[src/rtl/i2c_phase_timer_pkg.sv]
// Shared I2C timing definitions: controller state encoding and phase defaults,
// imported by the phase timer and by the I2C master FSM.
package i2c_phase_timer_pkg;

  typedef enum logic [1:0] {StIdle, StRun, StHold} state_e;

  localparam int unsigned DefPhases       = 4;
  localparam int unsigned DefStretchPhase = 2;

endpackage

[src/rtl/i2c_tick_counter.sv]
// Reloadable down-counter that sets the length of one I2C bit phase.
// Load has priority over En; Zero flags the last cycle of the phase.
module i2c_tick_counter #(
  parameter int unsigned SIZE = 8
) (
  input  logic            Clk,
  input  logic            Rst,
  input  logic            Load,
  input  logic            En,
  input  logic [SIZE-1:0] Ticks,
  output logic            Zero
);

  logic [SIZE-1:0] cnt_q;

  always_ff @(posedge Clk) begin
    if (Rst) begin
      cnt_q <= '0;
    end else if (Load) begin
      cnt_q <= Ticks;
    end else if (En) begin
      cnt_q <= cnt_q - 1'b1;
    end
  end

  assign Zero = (cnt_q == '0);

endmodule

[src/rtl/i2c_phase_timer.sv]
// I2C bit phase sequencer: steps through PHASES phases of Ticks+1 cycles each,
// with SCL-stretch hold in one phase, freeze on Stop and single-bit mode.
module i2c_phase_timer
  import i2c_phase_timer_pkg::*;
#(
  parameter int unsigned SIZE          = 8,
  parameter int unsigned PHASES        = DefPhases,
  parameter int unsigned PW            = 2,
  parameter int unsigned STRETCH_PHASE = DefStretchPhase
) (
  input  logic            Clk,
  input  logic            Rst,
  input  logic            Start,
  input  logic            Stop,
  input  logic            Hold,
  input  logic            Single,
  input  logic [SIZE-1:0] Ticks,
  output logic            Tick,
  output logic [PW-1:0]   Phase,
  output logic            Bit_done,
  output logic            Busy
);

  localparam logic [PW-1:0] LastPhase    = PW'(PHASES - 1);
  localparam logic [PW-1:0] StretchPhase = PW'(STRETCH_PHASE);

  state_e        state_q, state_d;
  logic [PW-1:0] phase_q, phase_d;
  logic          tick_q, tick_d;
  logic          bit_done_q, bit_done_d;
  logic          cnt_load, cnt_en, cnt_zero;

  i2c_tick_counter #(
    .SIZE (SIZE)
  ) u_tick_counter (
    .Clk   (Clk),
    .Rst   (Rst),
    .Load  (cnt_load),
    .En    (cnt_en),
    .Ticks (Ticks),
    .Zero  (cnt_zero)
  );

  always_comb begin
    state_d    = state_q;
    phase_d    = phase_q;
    tick_d     = 1'b0;
    bit_done_d = 1'b0;
    cnt_load   = 1'b0;
    cnt_en     = 1'b0;
    if (Start) begin
      state_d  = StRun;
      phase_d  = '0;
      tick_d   = 1'b1;
      cnt_load = 1'b1;
    end else if (Stop) begin
      // Everything frozen; strobes already defaulted low.
    end else if (state_q != StIdle) begin
      if (Hold && (phase_q == StretchPhase)) begin
        state_d = StHold;
      end else begin
        // Leaving HOLD counts on the same edge, so held cycles add one-for-one.
        state_d = StRun;
        if (cnt_zero) begin
          cnt_load = 1'b1;
          if (phase_q == LastPhase) begin
            bit_done_d = 1'b1;
            phase_d    = '0;
            if (Single) begin
              state_d = StIdle;
            end else begin
              tick_d = 1'b1;
            end
          end else begin
            phase_d = phase_q + 1'b1;
            tick_d  = 1'b1;
          end
        end else begin
          cnt_en = 1'b1;
        end
      end
    end
  end

  always_ff @(posedge Clk) begin
    if (Rst) begin
      state_q    <= StIdle;
      phase_q    <= '0;
      tick_q     <= 1'b0;
      bit_done_q <= 1'b0;
    end else begin
      state_q    <= state_d;
      phase_q    <= phase_d;
      tick_q     <= tick_d;
      bit_done_q <= bit_done_d;
    end
  end

  assign Tick     = tick_q;
  assign Phase    = phase_q;
  assign Bit_done = bit_done_q;
  assign Busy     = (state_q != StIdle);

endmodule

[config.mk]
export PLATFORM = asap7
export DESIGN_NAME = i2c_phase_timer
export DESIGN_NICKNAME = d
export VERILOG_FILES = /design/src/rtl/i2c_phase_timer_pkg.sv /design/src/rtl/i2c_tick_counter.sv /design/src/rtl/i2c_phase_timer.sv
export SDC_FILE = /design/constraint.sdc
export NUM_CORES = 1
export LEC_CHECK = 0
export BUFFER_PORTS_ARGS = -buffer_cell BUFx2_ASAP7_75t_R
export CORE_MARGIN = 1.2
export CORE_UTILIZATION = 49
export CORNER = BC
export DETAILED_ROUTE_END_ITERATION = 16
export GPL_TIMING_DRIVEN = 0
export PLACE_DENSITY = 0.77
export SLEW_MARGIN = 25
export SYNTH_ARGS = -nofsm -noshare
export SYNTH_HDL_FRONTEND = slang
export SYNTH_SLANG_ARGS = --single-unit
[constraint.sdc]
# times in ps, capacitances in fF
create_clock -name Clk -period 170 [get_ports Clk]
set_input_delay 8.5 -clock Clk [delete_from_list [all_inputs] [get_ports Clk]]
set_output_delay 8.5 -clock Clk [all_outputs]
set_load 5 [all_outputs]
==> impl_metrics.env, run 1 <==
export IMPL_power_sequential_fraction=0.421
export IMPL_ff2ff_path_depth=6
export IMPL_hold_class="input port to flop"
export IMPL_final_max_slew_viol_count=0
export IMPL_postLayoutCellArea_um2=15.6
export IMPL_gpl_final_weighted_congestion=0.473
export IMPL_cell_area_after_synthesis_um2=12.0
export IMPL_grt_pass1_wl_um=388
export IMPL_max_clock_path_buffers=2
export IMPL_worst_setup_path_type="flop to flop"
export IMPL_internal_power_mw=0.234
export IMPL_htree_levels=1
export IMPL_worst_clock_skew_ps=1.99
export IMPL_antennaDiodeCount=0
export IMPL_num_io_pins=19
export IMPL_worst_r2r_setup_slack_ps=4
export IMPL_finish_cell_count_without_fillers=169
export IMPL_power_combinational_fraction=0.342
export IMPL_r2r_start="u_tick_counter.cnt_q[0]$_SDFFE_PP0P_"
export IMPL_hold_path_depth=3
export IMPL_die_area_um2=53.9
export IMPL_overall_fraction_of_global_route_tracks_in_use=0.0571
export IMPL_postPlaceCellArea_um2=14.3
export IMPL_worst_pin_slew_ps=41.6
export IMPL_ys_seq_area_frac=0.341
export IMPL_ctsRootBufferMaster="BUFx2_ASAP7_75t_R"
export IMPL_initial_utilization=0.537
export IMPL_share_of_cells_above_drive_strength_1=0.444
export IMPL_width_of_the_die_um=7.35
export IMPL_site_rows=17
export IMPL_ys_warnings_count=1
export IMPL_die_height_um=7.35
export IMPL_netSwitchingFraction=0.315
export IMPL_period_minus_slack_ps=166
export IMPL_clock_sinks=14
export IMPL_number_of_nets_in_the_layout=150
export IMPL_crit_arrival_ps=193
export IMPL_crit_path_top_delay_cell="DFFHQNx1_ASAP7_75t_R"
export IMPL_final_hold_violation_count=0
export IMPL_grt_ovfl_total=0
export IMPL_synthDistinctLibCells=26
export IMPL_numCtsBuffers=3
export IMPL_number_of_nets_still_failing_antenna_checks_after_routing=0
export IMPL_syn_instance_count=102
export IMPL_drv_max_cap_violation_count=0
export IMPL_synthesis_area_per_instance_um2=0.118
export IMPL_power_leakage_nw=10.0
export IMPL_final_setup_worst_slack_ps=3.68
export IMPL_timing_critical_path_cells="BUFx6f -> AND5x2 -> AND2x4 -> OR5x1 -> AOI21x1 -> OR3x2"
export IMPL_synth_ff_latch_count=14
export IMPL_worstSetupEndpointType="flop"
export IMPL_worst_skew_pair_late_latency_ps=32
export IMPL_hpwlAfterDp_um=179
export IMPL_ir_drop_uv=8750
export IMPL_port_buffers=18
export IMPL_setup_slack_after_placement_ps=-8.23
export IMPL_placedCellCount=154
export IMPL_drt_pass1_iterations=2
export IMPL_relSlewSlack=0.870
export IMPL_power_per_cell_area_nw_per_um2=21800
export IMPL_pin_count_of_the_biggest_net_entering_global_routing=11
export IMPL_timing_final_crit_share=0.978
export IMPL_routed_wl_um=238
export IMPL_setup_viol=0
export IMPL_critPathMaxStageDelay_ps=39
export IMPL_nFillCells=136
export IMPL_detailroute_via_count=1020
export IMPL_routed_via_density=6.04
export IMPL_cts_tree="built"
export IMPL_worst_setup_hold_path_clk_slew_ps=20
export IMPL_hold_path_startpoint="Ticks[4]"
export IMPL_timing_rr_end="u_tick_counter.cnt_q[3]$_SDFFE_PP0P_"
export IMPL_grt_setup_unrepaired="no"
export IMPL_status="finished clean"
export IMPL_first_global_vias=968
export IMPL_first_iter_violations=27
export IMPL_routedWlPerCell_um=1.41
export IMPL_synth_fp_nets=116
export IMPL_worstPathRequired_ps=196
export IMPL_design_core_area_um2=22.3
export IMPL_max_clock_freq_ghz=6.01
export IMPL_critical_path_startpoint_type="flop"
export IMPL_drt_drc_violations_left=0
export IMPL_critical_path_peak_fanout=8
export IMPL_switchingPower_mw=0.108
export IMPL_timing_hold_worst_endpoint="u_tick_counter.cnt_q[4]$_SDFFE_PP0P_"
export IMPL_proportion_of_power_drawn_by_the_clock_network=0.237
export IMPL_synthToLayoutAreaGrowth_pct=30.5
cell families after synthesis:
kind of cell / Yosys count / synth area share
AO/OA/AOI/OAI: 26 / 0.227
buffers and inverters: 20 / 0.0888
flip-flops: 14 / 0.341
AND/OR/NAND/NOR: 42 / 0.343
area by class of cell:
class                           count  area [µm²]  area share
Timing Repair Buffer               29        2.20       0.141
Tap cell                           34       0.991      0.0634
Multi-Input combinational cell     68        6.91       0.442
Buffer                              3       0.365      0.0233
Sequential cell                    14        4.08       0.261
Inverter                           17       0.758      0.0485
Clock buffer                        4       0.335      0.0214
through the flow:
| step | utilization | TNS, ps | hold slack [ps] | total power [mW] |
|---|---|---|---|---|
| floorplan | - | 0 | 3.23 | 0.235 |
| global placement | 0.641 | -14.4 | 21.0 | 0.251 |
| detailed placement | 0.641 | -17.9 | 21.3 | 0.252 |
| CTS | 0.680 | 0 | 0.311 | 0.335 |
| global route | 0.701 | 0 | 0.598 | 0.351 |
| finish | 0.701 | 0 | 0.482 | 0.342 |
layout by cell type (no fill, tap or decap), types with 2 or more instances in the layout:
cell type,instances
BUFx2_ASAP7_75t_R,27
INVx1_ASAP7_75t_R,16
DFFHQNx1_ASAP7_75t_R,14
AND2x2_ASAP7_75t_R,9
AO21x1_ASAP7_75t_R,9
AND3x1_ASAP7_75t_R,8
NAND2x1_ASAP7_75t_R,6
BUFx3_ASAP7_75t_R,6
AOI21x1_ASAP7_75t_R,5
OA21x2_ASAP7_75t_R,5
OR3x1_ASAP7_75t_R,4
OR4x1_ASAP7_75t_R,3
NOR2x1_ASAP7_75t_R,3
AO32x1_ASAP7_75t_R,3
BUFx6f_ASAP7_75t_R,2
AND5x1_ASAP7_75t_R,2
cells in the mapped netlist:
master,number,area (µm²)
INVx1_ASAP7_75t_R,16,0.700
DFFHQNx1_ASAP7_75t_R,14,4.08
AND2x2_ASAP7_75t_R,10,0.875
AO21x1_ASAP7_75t_R,10,0.875
AND3x1_ASAP7_75t_R,8,0.700
NAND2x1_ASAP7_75t_R,6,0.525
AOI21x1_ASAP7_75t_R,5,0.583
OA21x2_ASAP7_75t_R,5,0.510
OR3x1_ASAP7_75t_R,4,0.350
AO32x1_ASAP7_75t_R,3,0.350
NOR2x1_ASAP7_75t_R,3,0.262
OR4x1_ASAP7_75t_R,3,0.306
AND5x1_ASAP7_75t_R,2,0.233
AND4x2_ASAP7_75t_R,1,0.117
AND5x2_ASAP7_75t_R,1,0.292
AO33x2_ASAP7_75t_R,1,0.146
BUFx2_ASAP7_75t_R,1,0.0729
BUFx3_ASAP7_75t_R,1,0.0875
BUFx6f_ASAP7_75t_R,1,0.146
INVx2_ASAP7_75t_R,1,0.0583
NAND2x2_ASAP7_75t_R,1,0.146
OA211x2_ASAP7_75t_R,1,0.117
OAI22x1_ASAP7_75t_R,1,0.146
OR2x2_ASAP7_75t_R,1,0.0875
OR3x2_ASAP7_75t_R,1,0.102
OR5x1_ASAP7_75t_R,1,0.117
state kept, by name (all words and copies together) (netlist names):
| signal | count |
|---|---|
| u_tick_counter.cnt_q | 8 |
| Phase | 2 |
| state_q | 2 |
| Bit_done | 1 |
| Tick | 1 |
critical path: cells and delay by family, from the launching register on:
family / cells / cell delay [ps]
AO/OA/AOI/OAI: 1 / 10
buffers and inverters: 1 / 17
flip-flops: 1 / 39
AND/OR/NAND/NOR: 4 / 93
per-layer routing:
metal | vias up | GRT usage | wire length [µm]
M1 | 421 | - | -
M2 | 514 | 0.123 | 85
M3 | 71 | 0.109 | 110
M4 | 14 | 0.0225 | 28
M5 | 0 | 0.0239 | 14
M6 | 0 | 0 | 0
M7 | - | 0 | 0
how the worst max path moves through the flow:
stage | startpoint | end | slack [ps] | cells after the start
finish | u_tick_counter.cnt_q[0]$_SDFFE_PP0P_ | u_tick_counter.cnt_q[3]$_SDFFE_PP0P_ | 4 | 6
global route | u_tick_counter.cnt_q[0]$_SDFFE_PP0P_ | Phase[1]$_SDFFE_PP0P_ | 0.6 | 6
CTS | u_tick_counter.cnt_q[0]$_SDFFE_PP0P_ | u_tick_counter.cnt_q[3]$_SDFFE_PP0P_ | 0.3 | 6
detailed placement | state_q[0]$_SDFFE_PP0P_ | u_tick_counter.cnt_q[1]$_SDFFE_PP0P_ | -8 | 6
global placement | state_q[0]$_SDFFE_PP0P_ | u_tick_counter.cnt_q[1]$_SDFFE_PP0P_ | -8 | 6
floorplan | state_q[0]$_SDFFE_PP0P_ | u_tick_counter.cnt_q[1]$_SDFFE_PP0P_ | 0.2 | 6
power groups by stage:
stage	Clock, mW	Combinational (mW)	Sequential (mW)
6_report	0.0811	0.117	0.144
5_1_grt	0.0853	0.122	0.144
4_1_cts	0.0815	0.109	0.144
3_5_place_dp	0	0.102	0.150
3_3_place_gp	0	0.102	0.150
2_1_floorplan	0	0.0857	0.149
timing repair:
action,4_1_cts,5_1_grt
hold buffers,4,1
endpoints found under the hold margin,3,1
pin swaps,0,3
resized for setup,0,3
endpoints found under the setup margin,2,5
setup buffers,3,3
(Power assumes the default switching activity.)
==> run 2: changes to the inputs <==
--- a/config.mk
+++ b/config.mk
@@ -12,4 +12,5 @@
 export DETAILED_ROUTE_END_ITERATION = 16
 export GPL_TIMING_DRIVEN = 0
+export HOLD_SLACK_MARGIN = 8.0
 export PLACE_DENSITY = 0.77
 export SLEW_MARGIN = 25
==> constraint.sdc (replaced) <==
# times in ps, capacitances in fF
create_clock -name Clk -period 170 [get_ports Clk]
set_input_delay 8.5 -clock Clk [delete_from_list [all_inputs] [get_ports Clk]]
set_output_delay 8.5 -clock Clk [all_outputs]
set_load 0.5 [all_outputs]
==> run 2 against run 1 <==
Against the previous run:
- setup slack improved by 1.4 ps
- register-to-register slack about the same
- largest cell class unchanged
- fmax grew 0.84%
- highest routed layer unchanged
- largest power group unchanged
==> impl_metrics.env, run 2 (synthesized netlist as in run 1, its figures left out) <==
export IMPL_status="finished clean"
export IMPL_final_hold_violation_count=0
export IMPL_port_buffers=18
export IMPL_setup_slack_after_placement_ps=-8.23
export IMPL_worstPathRequired_ps=196
export IMPL_crit_arrival_ps=191
export IMPL_relSlewSlack=0.866
export IMPL_grt_pass1_wl_um=399
export IMPL_hpwlAfterDp_um=179
export IMPL_ir_drop_uv=8560
export IMPL_synthToLayoutAreaGrowth_pct=34.8
export IMPL_design_core_area_um2=22.3
export IMPL_finalHoldWorstSlack_ps=10.3
export IMPL_first_iter_violations=53
export IMPL_gpl_final_weighted_congestion=0.473
export IMPL_routedWlPerCell_um=1.39
export IMPL_first_global_vias=985
export IMPL_r2r_start="u_tick_counter.cnt_q[0]$_SDFFE_PP0P_"
export IMPL_max_clock_path_buffers=2
export IMPL_hold_class="input port to flop"
export IMPL_timing_rr_end="u_tick_counter.cnt_q[3]$_SDFFE_PP0P_"
export IMPL_worst_clock_skew_ps=2.06
export IMPL_setup_tns_ps=0
export IMPL_final_max_slew_viol_count=0
export IMPL_antennaDiodeCount=0
export IMPL_die_area_um2=53.9
export IMPL_critical_path_peak_fanout=8
export IMPL_routed_via_density=5.98
export IMPL_critical_path_startpoint_type="flop"
export IMPL_ctsRootBufferMaster="BUFx2_ASAP7_75t_R"
export IMPL_overall_fraction_of_global_route_tracks_in_use=0.0589
export IMPL_final_setup_worst_slack_ps=5.07
export IMPL_ff2ff_path_depth=6
export IMPL_drt_pass1_iterations=2
export IMPL_worst_setup_path_type="flop to flop"
export IMPL_power_leakage_nw=10.3
export IMPL_number_of_nets_in_the_layout=157
export IMPL_pin_count_of_the_biggest_net_entering_global_routing=11
export IMPL_drt_drc_violations_left=0
export IMPL_postPlaceCellArea_um2=14.3
export IMPL_route_top_layer_used="M5"
export IMPL_power_per_cell_area_nw_per_um2=21200
export IMPL_wl_m4_um=26
export IMPL_hold_path_depth=3
export IMPL_worstSetupEndpointType="flop"
export IMPL_detailroute_via_count=1052
export IMPL_m2_length_um=89
export IMPL_dr_wl_m3_um=114
export IMPL_grt_ovfl_total=0
export IMPL_drv_max_cap_violation_count=0
export IMPL_layout_cells_most_common="BUFx2_ASAP7_75t_R"
export IMPL_share_of_cells_above_drive_strength_1=0.472
export IMPL_max_clock_freq_ghz=6.06
export IMPL_flip_flop_count_of_the_largest_register_after_layout=8
export IMPL_worst_pin_slew_ps=42.8
export IMPL_worst_setup_path_startpoint="u_tick_counter.cnt_q[0]$_SDFFE_PP0P_"
export IMPL_most_frequent_cells_in_the_layout="BUFx2_ASAP7_75t_R, INVx1_ASAP7_75t_R, DFFHQNx1_ASAP7_75t_R"
export IMPL_worst_setup_hold_path_clk_slew_ps=20
export IMPL_num_io_pins=19
export IMPL_design_power_total_mw=0.343
export IMPL_timing_critical_path_to="u_tick_counter.cnt_q[3]$_SDFFE_PP0P_"
export IMPL_postLayoutCellArea_um2=16.2
export IMPL_initial_utilization=0.537
export IMPL_htree_levels=1
export IMPL_cts_tree="built"
export IMPL_numCtsBuffers=3
export IMPL_routed_wl_um=244
export IMPL_number_of_nets_still_failing_antenna_checks_after_routing=0
export IMPL_site_rows=17
export IMPL_grt_setup_unrepaired="no"
export IMPL_width_of_the_die_um=7.35
export IMPL_clock_sinks=14
export IMPL_setup_viol=0
export IMPL_largest_register="u_tick_counter.cnt_q"
export IMPL_die_height_um=7.35
export IMPL_worst_r2r_setup_slack_ps=5
export IMPL_worst_skew_pair_late_latency_ps=32
export IMPL_period_minus_slack_ps=165
export IMPL_timing_final_crit_share=0.970
-- run 2: changes by cell type in the layout (fill, tap and decap cells not counted), sizes merged --
| cell | before | now |
|---|---|---|
| BUF | 36 | 43 |
-- run 2: final cells by class --
type,count,area (µm²)
Fill cell,125,6.15
Sequential cell,14,4.08
Timing Repair Buffer,36,2.71
Tap cell,34,0.991
Buffer,3,0.365
Multi-Input combinational cell,68,6.91
Clock buffer,4,0.335
Inverter,17,0.758
-- run 2: repair_timing --
| item | CTS | global route |
|---|---|---|
| resized for setup | 0 | 3 |
| pin swaps | 0 | 3 |
| setup endpoints to repair | 2 | 5 |
| endpoints found under the hold margin | 8 | 1 |
| setup buffers | 3 | 3 |
| hold buffers | 11 | 1 |
-- run 2: worst min-delay path by stage --
stage	from	to	slack, ps
after floorplan	Rst	u_tick_counter.cnt_q[7]$_SDFFE_PP0P_	3
after global placement	Rst	u_tick_counter.cnt_q[7]$_SDFFE_PP0P_	21
after detailed placement	Rst	u_tick_counter.cnt_q[7]$_SDFFE_PP0P_	21
after CTS	Stop	state_q[1]$_SDFFE_PP0P_	8
after global routing	Ticks[5]	u_tick_counter.cnt_q[5]$_SDFFE_PP0P_	9
final	Ticks[5]	u_tick_counter.cnt_q[5]$_SDFFE_PP0P_	10
-- run 2: power by group --
part | internal [mW] | total (mW) | switching (mW)
logic | 0.0620 | 0.117 | 0.0553
registers | 0.137 | 0.144 | 0.00713
clock network | 0.0380 | 0.0814 | 0.0435
total | 0.237 | 0.343 | 0.106
-- run 2: metrics by stage --
step	std cells	util
3_3_place_gp	154	0.641
2_1_floorplan	102	-
3_5_place_dp	154	0.641
4_1_cts	172	0.703
5_1_grt	176	0.724
6_report	176	0.724
-- run 2: critical path: stages, from the launching register on --
cell                  delay, ps
DFFHQNx1_ASAP7_75t_R         39
BUFx6f_ASAP7_75t_R           17
AND5x2_ASAP7_75t_R           24
AND2x4_ASAP7_75t_R           21
OR5x1_ASAP7_75t_R            34
AOI21x1_ASAP7_75t_R          10
OR3x2_ASAP7_75t_R            13
-- run 2: routing by layer --
layer  GRT usage  vias up
M7             0        -
M6             0        0
M5        0.0248        0
M4        0.0249       14
M3         0.114       62
M2         0.124      541
M1             -      435
==> run 3: changes to the inputs <==
SETUP_SLACK_MARGIN = 30.0   (was not set)
==> run 3 against run 2 <==
Against the previous run:
- non-clock buffer count rose by 12
- critical endpoint is now u_tick_counter.cnt_q[2]$_SDFFE_PP0P_
- clock-buffer cell count unchanged
- flip-flop and latch count stayed put
- clock skew rose by 0.31 ps
- sequential power barely moved
- routed wire length grew 8.6%
- total power rose by 6.4%
- register-to-register slack improved by 5 ps
- setup slack improved by 4.8 ps
- highest routed layer unchanged
- utilization rose by 5.6 points
==> impl_metrics.env, run 3 (synthesized netlist as in run 1, its figures left out) <==
export IMPL_number_of_nets_in_the_layout=169
export IMPL_pin_count_of_the_biggest_net_entering_global_routing=11
export IMPL_setup_viol=0
export IMPL_drt_pass1_iterations=2
export IMPL_antennaDiodeCount=0
export IMPL_routedWlPerCell_um=1.41
export IMPL_htree_levels=1
export IMPL_grt_pass1_wl_um=456
export IMPL_number_of_nets_still_failing_antenna_checks_after_routing=0
export IMPL_grt_setup_unrepaired="yes"
export IMPL_final_setup_worst_slack_ps=9.84
export IMPL_worst_pin_slew_ps=42.4
export IMPL_routed_via_density=5.89
export IMPL_layout_cells_most_common="BUFx2_ASAP7_75t_R"
export IMPL_largest_register="u_tick_counter.cnt_q"
export IMPL_worstSetupEndpointType="flop"
export IMPL_power_leakage_nw=11.6
export IMPL_final_hold_violation_count=0
export IMPL_flip_flop_count_of_the_largest_register_after_layout=8
export IMPL_period_minus_slack_ps=160
export IMPL_design_core_area_um2=22.3
export IMPL_grt_ovfl_total=0
export IMPL_nFillCells=122
export IMPL_gpl_final_weighted_congestion=0.474
export IMPL_first_global_vias=1105
export IMPL_relSlewSlack=0.867
export IMPL_synthToLayoutAreaGrowth_pct=45.1
export IMPL_detailroute_via_count=1108
export IMPL_die_height_um=7.35
export IMPL_postPlaceCellArea_um2=14.4
export IMPL_overall_fraction_of_global_route_tracks_in_use=0.0673
export IMPL_crit_arrival_ps=191
export IMPL_share_of_cells_above_drive_strength_1=0.519
export IMPL_num_io_pins=19
export IMPL_cts_tree="built"
export IMPL_ctsRootBufferMaster="BUFx2_ASAP7_75t_R"
export IMPL_power_per_cell_area_nw_per_um2=20900
export IMPL_worst_setup_hold_path_clk_slew_ps=20
export IMPL_port_buffers=18
export IMPL_status="finished clean"
export IMPL_setup_slack_after_placement_ps=-5.95
export IMPL_routed_wl_um=265
export IMPL_drv_max_cap_violation_count=0
export IMPL_drt_drc_violations_left=0
export IMPL_ir_drop_uv=7740
export IMPL_critical_path_peak_fanout=7
export IMPL_width_of_the_die_um=7.35
export IMPL_hpwlAfterDp_um=183
export IMPL_most_frequent_cells_in_the_layout="BUFx2_ASAP7_75t_R, BUFx3_ASAP7_75t_R, INVx1_ASAP7_75t_R"
export IMPL_max_clock_freq_ghz=6.24
export IMPL_worst_setup_path_type="flop to flop"
export IMPL_worst_skew_pair_late_latency_ps=32
export IMPL_max_clock_path_buffers=2
export IMPL_worstPathRequired_ps=201
export IMPL_die_area_um2=53.9
export IMPL_initial_utilization=0.537
export IMPL_clock_sinks=14
export IMPL_postLayoutCellArea_um2=17.4
export IMPL_first_iter_violations=23
export IMPL_numCtsBuffers=3
export IMPL_critical_path_startpoint_type="flop"
export IMPL_timing_final_crit_share=0.942
export IMPL_finalHoldWorstSlack_ps=8.51
export IMPL_hold_class="input port to flop"
export IMPL_site_rows=17
export IMPL_final_max_slew_viol_count=0
export IMPL_worst_clock_skew_ps=2.37
## run 3: stage by stage
stage | util | power [mW] | instances | TNS, ps
floorplan | - | 0.234 | 102 | 0
global placement | 0.644 | 0.251 | 154 | -6.97
detailed placement | 0.644 | 0.252 | 154 | -7.90
CTS | 0.748 | 0.351 | 182 | 0
global route | 0.780 | 0.376 | 188 | 0
finish | 0.780 | 0.364 | 188 | 0
## run 3: metal layers
layer	track usage	routed length, µm	vias up
M1	-	-	459
M2	0.140	97	572
M3	0.141	134	66
M4	0.0209	24	11
M5	0.0239	9	0
M6	0	0	0
M7	0	0	-
## run 3: final timing paths
path,startpoint,end,slack [ps],cells past startpoint
max reg2reg,u_tick_counter.cnt_q[0]$_SDFFE_PP0P_,u_tick_counter.cnt_q[2]$_SDFFE_PP0P_,10,6
min,Rst,u_tick_counter.cnt_q[7]$_SDFFE_PP0P_,9,4
max,u_tick_counter.cnt_q[0]$_SDFFE_PP0P_,u_tick_counter.cnt_q[2]$_SDFFE_PP0P_,10,6
min reg2reg,state_q[1]$_SDFFE_PP0P_,state_q[1]$_SDFFE_PP0P_,48,2
## run 3: worst max-delay path, stage by stage (launching register included)
cell and delay, ps:
DFFHQNx1_ASAP7_75t_R 41, BUFx6f_ASAP7_75t_R 14, AND5x2_ASAP7_75t_R 32, AOI21x1_ASAP7_75t_R 15, AND2x2_ASAP7_75t_R 20, AO21x1_ASAP7_75t_R 15, AO32x1_ASAP7_75t_R 21
## run 3: cell type report
| cell class | count | area (µm²) | share of cell area |
|---|---|---|---|
| Inverter | 17 | 0.758 | 0.0436 |
| Multi-Input combinational cell | 68 | 7.03 | 0.404 |
| Timing Repair Buffer | 48 | 3.83 | 0.220 |
| Tap cell | 34 | 0.991 | 0.0570 |
| Clock buffer | 4 | 0.335 | 0.0193 |
| Buffer | 3 | 0.365 | 0.0210 |
| Sequential cell | 14 | 4.08 | 0.235 |
## run 3: repair_timing
item | in CTS | in global routing
pin swaps | 7 | 7
setup endpoints to repair | 13 | 13
resized for setup | 1 | 3
hold buffers | 11 | 0
setup buffers | 13 | 6
hold endpoints to repair | 8 | 0
## run 3: power breakdown
| part | switching, mW | internal [mW] | total, mW |
|---|---|---|---|
| Clock | 0.0423 | 0.0380 | 0.0803 |
| Combinational | 0.0618 | 0.0790 | 0.141 |
| Sequential | 0.00659 | 0.137 | 0.143 |
